**src/rtl/truth_table_checker_pkg.sv**
```systemverilog
// Shared types and constants for the truth-table checker: FSM state encoding,
// table dimensions and the signature MISR polynomial.
package tt_chk_pkg;

  localparam int NUM_IN  = 4;
  localparam int NUM_OUT = 10;
  localparam int NUM_VEC = 16;

  // x^16 + x^12 + x^5 + 1
  localparam logic [15:0] MISR_POLY = 16'h1021;
  localparam logic [15:0] MISR_SEED = 16'hFFFF;

  typedef enum logic [1:0] {
    ST_IDLE,
    ST_SETTLE,
    ST_SAMPLE,
    ST_DONE
  } state_t;

  function automatic logic [15:0] misr_next(input logic [15:0] sig, input logic [15:0] data);
    return {sig[14:0], 1'b0} ^ (sig[15] ? MISR_POLY : 16'h0000) ^ data;
  endfunction

endpackage

```
**src/rtl/truth_table_checker_exp_mem.sv**
```systemverilog
// Expected-response table: 16x10 register file, synchronous write,
// combinational read, no reset (contents survive a checker reset).
module tt_exp_mem
  import tt_chk_pkg::*;
(
  input  logic               clk,
  input  logic               wr_en,
  input  logic [NUM_IN-1:0]  wr_addr,
  input  logic [NUM_OUT-1:0] wr_data,
  input  logic [NUM_IN-1:0]  rd_addr,
  output logic [NUM_OUT-1:0] rd_data
);

  logic [NUM_OUT-1:0] mem [NUM_VEC];

  always_ff @(posedge clk) begin
    if (wr_en) mem[wr_addr] <= wr_data;
  end

  assign rd_data = mem[rd_addr];

endmodule

```
**config.mk**
```make
export PLATFORM = ihp-sg13g2
export DESIGN_NAME = tt_exp_mem
export DESIGN_NICKNAME = d
export VERILOG_FILES = /design/src/rtl/truth_table_checker_pkg.sv /design/src/rtl/truth_table_checker_exp_mem.sv
export SDC_FILE = /design/constraint.sdc
export NUM_CORES = 1
export LEC_CHECK = 0
export ABC_CLOCK_PERIOD_IN_PS = 1000
export BUFFER_PORTS_ARGS = -buffer_cell sg13g2_buf_4
export CAP_MARGIN = 20
export CORE_MARGIN = 20
export CORE_UTILIZATION = 55
export CTS_CLUSTER_SIZE = 7
export DETAILED_ROUTE_END_ITERATION = 8
export GPL_TIMING_DRIVEN = 0
export PLACE_DENSITY_LB_ADDON = 0.08
export SYNTH_ARGS = -nofsm -noshare
export SYNTH_HDL_FRONTEND = slang
export SYNTH_SLANG_ARGS = --single-unit
```
**constraint.sdc**
```tcl
create_clock -name clk -period 1 [get_ports clk]
set_input_delay 0.2 -clock clk [delete_from_list [all_inputs] [get_ports clk]]
set_output_delay 0.2 -clock clk [all_outputs]
set_load 0.1 [all_outputs]
```
After elaboration in Yosys (flattened, before gate mapping):

Memory sizes are Yosys's and may differ from the RTL's.
Index checks and enable logic that the tools add are counted.

* mux-type cells: 2

Operator list (count)
* $mux 1: 2

* bits in writable memories: 160
* memories kept: 1
* output and inout port bits: 10
* flip-flop bits (word level): 0

Memory list
* mem: words 16, width 10, read ports 1, clocked after memory_dff 0, wr ports 1, RTL line truth_table_checker_exp_mem.sv:14 `logic [NUM_OUT-1:0] mem [NUM_VEC];`

Longest topological paths before layout:

Gate-level depths: netlist (run 1).

* depth in word-level cells: 2
* gate-level depth with buffers: 5
* gate-level depth less buffers: 3

Worst setup path after synthesis (run 1):

Ideal clock, no wire load.

* path type: input to output
* from: input rd_addr[2]
* to: output rd_data[3]
* data arrival time: 1.252 ns
* stages on the path: 5
* setup slack: -0.452 ns
* data required time: 0.800 ns
* cell sequence: buf_2 -> buf_2 -> mux4_1 -> a22oi_1 -> nand2_1

* cells in the longest elaborated chain, start to end: 1

RTL lines
* start: declaration: RTL line truth_table_checker_exp_mem.sv:10 `input logic [NUM_IN-1:0] rd_addr,`
* $mem_v2 16x10
* end: declaration: RTL line truth_table_checker_exp_mem.sv:11 `output logic [NUM_OUT-1:0] rd_data`

Every way passes these cells.

Worst setup path after layout (run 1):

* from: memory mem[7][2]
* to: output rd_data[2]

* cells in the longest elaborated chain, start to end: 1

RTL lines (RTL line)
* start: declaration: truth_table_checker_exp_mem.sv:14
* $mem_v2 16x10

Every way passes these cells.

==> results.py, run 1 <==
metrics = {
    "routing": {
        "top_layer": "Metal4",
        "firstDrtPassIters": 4,
        "wl_mm": 25.0,
        "viasPerCell": 5.92,
        "drc_errors": 0,
        "post_drt_wl_per_cell_um": 33.4,
        "vias": 4428,
        "drtIter0Drc": 144,
        "wl_metal3_mm": 11.5,
        "wirelength_metal2_mm": 13.0,
        "ant_nets": 0,
        "wl_metal4_um": 423,
    },
    "synthesis": {
        "synth_most_common_cell": "dfrbpq_1",
        "synth_top_area_share": 0.579,
        "synth_seq_cells": 160,
        "synth_top_area_cell": "dfrbpq_1",
        "synth-main-ff-cell": "dfrbpq_1",
        "yosys-top-cells-area": "dfrbpq_1, mux2_1, mux4_1",
        "ys_seq_area_frac": 0.579,
        "netlist_area_um2": 13500,
        "ys_warn_count": 1,
        "synth.distinct_cells": 20,
        "synth_common_cells": "dfrbpq_1, mux2_1, mux4_1",
        "avgSynthCellArea_um2": 28.7,
        "syn-instance-count": 471,
    },
    "cts": {
        "path_clk_slew_ns": 0.03,
        "cts.sinks": 160,
        "insertion_delay_ns": 0.36,
        "cts_root_buffer": "buf_8",
        "cts_buffers": 49,
        "htreeDepth": 5,
        "clockBufferDepth": 3,
        "cts_tree": "done",
    },
    "sta": {
        "hold_violations": 0,
        "max-slew-margin-rel": 0.871,
        "timing.final.ws_setup_ns": -0.398,
        "fin_crit_sh": 1.40,
        "setup_viol": 10,
        "worst_pin_slew_ns": 0.322,
        "drv_fanout": 1,
        "rsz0062_at_grt": "true",
        "finalMaxSlewViolations": 0,
        "fin_crit_ns": 1.40,
        "tns_ns": -3.30,
        "fin_skew_ns": 0,
        "fmax_mhz": 715,
    },
    "global_route": {
        "grt_pass1_vias": 4939,
        "antenna_found_initial": 0,
        "grt_start_max_net_pins": 17,
        "grt_overflow": 0,
        "grt_pass1_wl_mm": 37.9,
        "grt_use_total": 0.0893,
    },
    "critical_path": {
        "crit_path_max_incr_delay_ns": 0.21,
        "rr_worst_depth": 3,
        "r2r_start": "mem[5][5]$_DFFE_PP_",
        "path_max_fanout": 2,
        "r2r_slack_ns": 0.48,
        "cp.arrival_ns": 1.20,
        "reg2reg_to": "mem[5][5]$_DFFE_PP_",
        "critPathLaunchType": "flop",
        "crit_chain": "mux4_1 > a22oi_1 > nand2_2 > buf_8",
        "end_kind": "output port",
        "required_ns": 0.80,
        "crit_type": "reg2out",
        "crit_slowest_cell": "a22oi_1",
    },
    "pwr": {
        "cellLeakagePower_nw": 558,
        "power_density_nw_per_um2": 1190,
        "peakVddDrop_v": 0.0151,
        "power_mw": 20.5,
    },
    "finish": {
        "fill_cells": 920,
        "drive_above_1_share": 0.207,
        "area_delta_synth_final_pct": 27.5,
        "nNetsFinal": 770,
        "regMostFlops": "mem",
        "multi_input_area_um2": 5030,
        "fin_cells": 748,
        "ff_latch_area_um2": 7870,
        "largest_reg_flops": 160,
        "design_area_um2": 17300,
        "reg_top3": "mem x160",
        "antennaDiodeCount": 0,
    },
    "outcome": {
        "violations": "fanout limit, setup timing",
        "status": "finished with violations",
    },
    "die": {
        "die_area_um2": 38800,
        "well_tap_count": 0,
        "die_width_um": 197,
        "ioPinCount": 30,
        "core_um2": 23700,
        "die_h_um": 197,
        "start_util": 0.572,
        "rows": 40,
    },
    "place": {
        "placed_cell_area_um2": 15400,
        "io_buffers": 14,
        "place_hpwl_mm": 18.3,
        "dp.cells": 682,
        "place_congestion": 0.483,
    },
    "worst_hold_path": {
        "min_to": "mem[3][8]$_DFFE_PP_",
        "hold_start": "wr_data[8]",
        "min_path_cells": 2,
        "hold_class": "in2reg",
    },
    "flow_run": {
        "max-cap-violations": 0,
    },
}
-- layout make-up --
class,instances,area share
sequential,160,0.456
multi-input combinational,257,0.291
clock buffer,49,0.0871
tie,160,0.0673
buffer,53,0.0534
timing repair buffer,69,0.0453
-- worst max-delay path: cells and delay by family (launching register included) --
family,cells,cell delay [ns]
compound gates,1,0.21
mux,1,0.19
flops,1,0.18
buf+inv,1,0.12
simple gates,1,0.11
-- worst max path at each step --
stage | cells past startpoint | startpoint | end | slack, ns
floorplan | 5 | rd_addr[2] | rd_data[0] | -0.13
global placement | 6 | rd_addr[3] | rd_data[7] | -0.34
detailed placement | 7 | rd_addr[2] | rd_data[9] | -0.72
CTS | 4 | mem[7][2]$_DFFE_PP_ | rd_data[2] | -0.43
global route | 4 | mem[7][2]$_DFFE_PP_ | rd_data[2] | -0.47
finish | 4 | mem[7][2]$_DFFE_PP_ | rd_data[2] | -0.40
-- timing repair --
| action | CTS | global route |
|---|---|---|
| setup buffers | 14 | 3 |
| gates cloned | 0 | 0 |
| pin swaps | 13 | 9 |
| endpoints found under the hold margin | 0 | 0 |
| hold buffers | 0 | 0 |
| setup endpoints to repair | 11 | 98 |
| gates resized for setup | 31 | 26 |
-- kinds of logic after synthesis --
group | share of synthesized area
AO/OA/AOI/OAI | 0.0160
buffers and inverters | 0.0517
AND/OR/NAND/NOR | 0.0243
multiplexers | 0.328
flip-flops | 0.579
other | 0.000536
-- layer usage --
layer   global-route usage  vias up
Metal5                   0        -
Metal4                   0        0
Metal3               0.150       68
Metal2               0.214     2046
Metal1                   -     2314
-- cells in the final DEF, fill, tap and decap left out, drive strengths merged --
cell,Yosys,final
nor3,6,6
mux2,160,160
and2,1,1
nand3b,2,2
tiehi,1,160
a22oi,20,20
dfrbpq,160,160
mux4,40,40
buf,53,171
nor2,10,10
nand2b,3,3
nand2,11,11
nor2b,2,2
nand3,1,1
nor4,1,1
-- metrics by stage --
stage	util	hold slack, ns	setup WS (ns)
after floorplan	-	0.299	-0.129
after global placement	0.640	0.308	-0.339
after detailed placement	0.652	0.309	-0.718
after CTS	0.727	0.0808	-0.435
after global routing	0.730	0.0864	-0.468
final	0.730	0.109	-0.398
-- report_power, final --
group          internal [mW]  switching, mW
clock network           4.74           2.11
logic                   1.49           1.07
registers               10.6          0.498
total                   16.8           3.68
Note: power is estimated with default switching activity, not from simulation.
==> run 2: changes to the inputs <==
--- a/config.mk
+++ b/config.mk
@@ -8,12 +8,14 @@
 export ABC_CLOCK_PERIOD_IN_PS = 1000
 export BUFFER_PORTS_ARGS = -buffer_cell sg13g2_buf_4
 export CAP_MARGIN = 20
+export CORE_ASPECT_RATIO = 1.1
 export CORE_MARGIN = 20
 export CORE_UTILIZATION = 55
 export CTS_CLUSTER_SIZE = 7
 export DETAILED_ROUTE_END_ITERATION = 8
 export GPL_TIMING_DRIVEN = 0
 export PLACE_DENSITY_LB_ADDON = 0.08
+export REMOVE_ABC_BUFFERS = 1
 export SYNTH_ARGS = -nofsm -noshare
 export SYNTH_HDL_FRONTEND = slang
 export SYNTH_SLANG_ARGS = --single-unit
==> results.py, run 2 (synthesis results as in run 1) <==
metrics = {
    "critical_path": {
        "required_ns": 0.80,
        "end_kind": "output port",
        "cp.arrival_ns": 1.13,
        "crit_chain": "mux4_1 > a22oi_1 > nand2_2 > buf_8",
        "critPathLaunchType": "flop",
        "crit_slowest_cell": "mux4_1",
        "r2r_slack_ns": 0.45,
        "path_max_fanout": 2,
        "crit_path_max_incr_delay_ns": 0.20,
        "crit_type": "reg2out",
    },
    "finish": {
        "largest_reg_flops": 160,
        "antennaDiodeCount": 0,
        "multi_input_area_um2": 5100,
        "nNetsFinal": 764,
        "final_common_cell": "tiehi",
        "fin_cells": 742,
        "design_area_um2": 17100,
        "reg_top3": "mem x160",
        "fill_cells": 902,
        "area_delta_synth_final_pct": 26.2,
        "final_cell_mix": "tiehi, mux2_1, dfrbpq_1, buf_1, buf_8",
        "ff_latch_area_um2": 7860,
        "regMostFlops": "mem",
        "drive_above_1_share": 0.216,
        "final_util": 0.721,
    },
    "pwr": {
        "swShare": 0.181,
        "clkPwrFrac": 0.336,
        "cellLeakagePower_nw": 571,
        "seq_power_share": 0.540,
        "peakVddDrop_v": 0.0104,
        "power_mw": 20.5,
        "pwr-share-comb": 0.124,
        "p_int_mw": 16.8,
        "power_density_nw_per_um2": 1200,
        "power_switching_mw": 3.71,
    },
    "sta": {
        "tns_ns": -2.90,
        "max-slew-margin-rel": 0.879,
        "fin_skew_ns": 0,
        "worst_pin_slew_ns": 0.302,
        "fin_crit_ns": 1.33,
        "setup_viol": 10,
        "fin_crit_sh": 1.33,
        "whs_ns": 0.187,
        "timing.final.ws_setup_ns": -0.332,
        "drv_fanout": 1,
        "rsz0062_at_grt": "true",
        "fmax_mhz": 751,
        "finalMaxSlewViolations": 0,
        "hold_violations": 0,
    },
    "place": {
        "place_congestion": 0.471,
        "post-place-ws_ns": -1.02,
        "dp.cells": 658,
        "place_hpwl_mm": 18.6,
        "placed_cell_area_um2": 14800,
        "io_buffers": 29,
    },
    "outcome": {
        "status": "finished with violations",
        "violations": "fanout limit, setup timing",
    },
    "die": {
        "ioPinCount": 30,
        "die_area_um2": 38800,
        "die_width_um": 190,
        "well_tap_count": 0,
        "start_util": 0.571,
        "die_h_um": 205,
        "rows": 42,
        "core_um2": 23700,
    },
    "global_route": {
        "grt_use_total": 0.0927,
        "grt_start_max_net_pins": 17,
        "grt_pass1_vias": 4822,
        "grt_pass1_wl_mm": 38.6,
        "antenna_found_initial": 0,
        "grt_overflow": 0,
    },
    "routing": {
        "post_drt_wl_per_cell_um": 35.8,
        "drtIter0Drc": 325,
        "wl_mm": 26.6,
        "firstDrtPassIters": 4,
        "ant_nets": 0,
        "viasPerCell": 6.11,
        "vias": 4535,
        "drc_errors": 0,
    },
    "cts": {
        "path_clk_slew_ns": 0.02,
        "insertion_delay_ns": 0.37,
        "cts.sinks": 160,
        "cts_root_buffer": "buf_8",
        "hold_buffers": 0,
        "cts_tree": "done",
        "htreeDepth": 5,
        "cts_buffers": 49,
        "clockBufferDepth": 3,
    },
    "flow_run": {
        "max-cap-violations": 0,
    },
    "worst_hold_path": {
        "hold_class": "in2reg",
    },
}
-- run 2: power groups by stage --
| stage | sequential (mW) | combinational [mW] | clock (mW) |
|---|---|---|---|
| finish | 11.1 | 2.55 | 6.87 |
| global placement | 11.0 | 2.16 | 0 |
| detailed placement | 11.1 | 2.25 | 0 |
| floorplan | 10.9 | 1.71 | 0 |
| global route | 11.2 | 2.70 | 7.18 |
| CTS | 11.0 | 2.51 | 6.90 |
-- run 2: final timing paths --
check / from / end / depth (start not counted)
max: mem[5][6]$_DFFE_PP_ / rd_data[6] / 4
min: wr_data[5] / mem[12][5]$_DFFE_PP_ / 3
max reg2reg: mem[4][3]$_DFFE_PP_ / mem[4][3]$_DFFE_PP_ / 3
min reg2reg: mem[14][5]$_DFFE_PP_ / mem[14][5]$_DFFE_PP_ / 1
-- run 2: worst max-delay path: cells and delay by family (launching register included) --
| kind | cells | cell delay, ns |
|---|---|---|
| and+or+nand+nor | 1 | 0.10 |
| buffers and inverters | 1 | 0.12 |
| AOI/OAI and AO/OA | 1 | 0.16 |
| DFF | 1 | 0.18 |
| muxes | 1 | 0.20 |
-- run 2: layer usage --
metal | vias to the layer above | GRT usage | routed length (um)
Metal5 | - | 0 | 0
Metal4 | 0 | 0.00138 | 723
Metal3 | 92 | 0.140 | 11200
Metal2 | 2151 | 0.241 | 14600
Metal1 | 2292 | - | -
-- run 2: final cells by class --
type | count | area share
sequential | 160 | 0.460
clock buffer | 49 | 0.0881
timing repair buffer | 116 | 0.0851
multi-input combinational | 257 | 0.299
tie | 160 | 0.0680
-- run 2: timing repair --
item / 4_1_cts / 5_1_grt
endpoints found under the setup margin: 140 / 90
resized for setup: 95 / 12
setup buffers: 18 / 17
pin swaps: 16 / 12
==> run 3: changes to the inputs <==
--- a/config.mk
+++ b/config.mk
@@ -6,13 +6,12 @@
 export NUM_CORES = 1
 export LEC_CHECK = 0
 export ABC_CLOCK_PERIOD_IN_PS = 1000
-export BUFFER_PORTS_ARGS = -buffer_cell sg13g2_buf_4
 export CAP_MARGIN = 20
-export CORE_ASPECT_RATIO = 1.1
 export CORE_MARGIN = 20
-export CORE_UTILIZATION = 55
+export CORE_UTILIZATION = 56
 export CTS_CLUSTER_SIZE = 7
 export DETAILED_ROUTE_END_ITERATION = 8
+export DONT_BUFFER_PORTS = 1
 export GPL_TIMING_DRIVEN = 0
 export PLACE_DENSITY_LB_ADDON = 0.08
 export REMOVE_ABC_BUFFERS = 1
==> results.py, run 3 (synthesis results as in run 1) <==
metrics = {
    "routing": {
        "firstDrtPassIters": 4,
        "post_drt_wl_per_cell_um": 35.8,
        "vias": 4219,
        "ant_nets": 0,
        "drtIter0Drc": 189,
        "drc_errors": 0,
        "viasPerCell": 6.08,
        "wl_mm": 24.9,
    },
    "die": {
        "rows": 40,
        "well_tap_count": 0,
        "die_area_um2": 38200,
        "die_h_um": 195,
        "die_width_um": 195,
        "start_util": 0.577,
        "ioPinCount": 30,
        "core_um2": 23400,
    },
    "critical_path": {
        "path_max_fanout": 2,
        "required_ns": 0.80,
        "critPathLaunchType": "flop",
        "end_kind": "output port",
        "rr_worst_depth": 3,
        "crit_type": "reg2out",
        "cp.arrival_ns": 1.22,
    },
    "sta": {
        "setup_viol": 10,
        "worst_pin_slew_ns": 0.343,
        "finalMaxSlewViolations": 0,
        "fin_crit_sh": 1.42,
        "timing.final.ws_setup_ns": -0.424,
        "fmax_mhz": 702,
        "max-slew-margin-rel": 0.863,
        "hold_violations": 0,
        "fin_skew_ns": 0,
        "whs_ns": 0.0463,
        "drv_fanout": 1,
        "rsz0062_at_grt": "true",
        "fin_crit_ns": 1.42,
    },
    "pwr": {
        "p_int_mw": 16.5,
        "cellLeakagePower_nw": 584,
        "seq_power_share": 0.552,
        "power_switching_mw": 3.53,
        "pwr-share-comb": 0.106,
        "peakVddDrop_v": 0.0174,
        "power_density_nw_per_um2": 1230,
        "clkPwrFrac": 0.342,
        "swShare": 0.176,
        "power_mw": 20.0,
    },
    "place": {
        "io_buffers": 0,
        "place_congestion": 0.504,
        "post-place-ws_ns": -0.699,
        "place_hpwl_mm": 16.2,
    },
    "flow_run": {
        "max-cap-violations": 0,
    },
    "global_route": {
        "antenna_found_initial": 0,
        "grt_pass1_vias": 4597,
        "grtUsagemetal4": 0.00127,
        "grt_use_total": 0.0867,
        "grt_start_max_net_pins": 41,
        "grt_overflow": 0,
        "metal2_usage": 0.219,
        "grtUsagemetal3": 0.136,
        "grt-busiest-layer": "Metal2",
        "grt_pass1_wl_mm": 35.9,
    },
    "finish": {
        "regMostFlops": "mem",
        "area_delta_synth_final_pct": 20.0,
        "largest_reg_flops": 160,
        "final_common_cell": "tiehi",
        "nNetsFinal": 716,
        "antennaDiodeCount": 0,
        "reg_top3": "mem x160",
        "drive_above_1_share": 0.160,
        "final_util": 0.693,
        "final_cell_mix": "tiehi, mux2_1, dfrbpq_1, buf_1, mux4_1",
    },
    "cts": {
        "cts_root_buffer": "buf_8",
        "cts_tree": "done",
        "clockBufferDepth": 3,
        "cts.sinks": 160,
        "path_clk_slew_ns": 0.03,
        "cts_buffers": 49,
        "htreeDepth": 5,
        "insertion_delay_ns": 0.38,
    },
    "worst_hold_path": {
        "hold_class": "in2reg",
        "min_path_cells": 2,
    },
    "outcome": {
        "violations": "fanout limit, setup timing",
        "status": "finished with violations",
    },
}
## run 3: cell count changes in the layout (fill, tap and decap cells not counted), sizes merged
| cell | previous run | this run |
|---|---|---|
| buf | 165 | 107 |
| dlygate4sd3 | 0 | 10 |
## run 3: stage by stage
stage / setup TNS, ns / instances / instance area (um^2)
finish: -4.01 / 694 / 16200
detailed placement: -68.78 / 597 / 14100
floorplan: -20.78 / 577 / 14000
global route: -4.96 / 694 / 16200
global placement: -98.01 / 577 / 14000
CTS: -4.28 / 665 / 16000
## run 3: cell type report
class | instances | area (um^2)
sequential | 160 | 7860
clock buffer | 49 | 1500
fill | 953 | 7200
timing repair buffer | 68 | 633
multi-input combinational | 257 | 5080
tie | 160 | 1160
## run 3: final timing paths
path	startpoint	endpoint	slack [ns]
setup / recovery	mem[13][5]$_DFFE_PP_	rd_data[5]	-0.42
hold / removal	wr_addr[0]	mem[4][8]$_DFFE_PP_	0.05
setup reg to reg	mem[4][6]$_DFFE_PP_	mem[4][6]$_DFFE_PP_	0.45
hold reg to reg	mem[1][8]$_DFFE_PP_	mem[1][8]$_DFFE_PP_	0.31
## run 3: critical path, stage by stage (launching register included)
cell and delay [ns]:
dfrbpq_2 0.18, mux4_1 0.20, a22oi_1 0.13, nand2_2 0.33
## run 3: per-layer routing
layer | routed length (um) | part of all wire | vias up
Metal1 | - | - | 2196
Metal2 | 13300 | 0.54 | 1958
Metal3 | 10800 | 0.43 | 65
Metal4 | 755 | 0.030 | 0
Metal5 | 0 | 0 | -
## run 3: power groups by stage
stage                     registers (mW)  logic (mW)  clock network (mW)
after floorplan                     10.9        1.71                   0
after detailed placement            11.1        1.92                   0
after global routing                11.2        2.29                7.17
final                               11.1        2.13                6.86
after CTS                           11.0        2.08                6.89
after global placement              11.0        1.87                   0
## run 3: what timing repair did
item,4_1_cts,5_1_grt
hold buffers,10,0
setup endpoints to repair,136,34
pin swaps,6,7
gates resized for setup,33,19
setup buffers,9,9
hold endpoints to repair,160,0
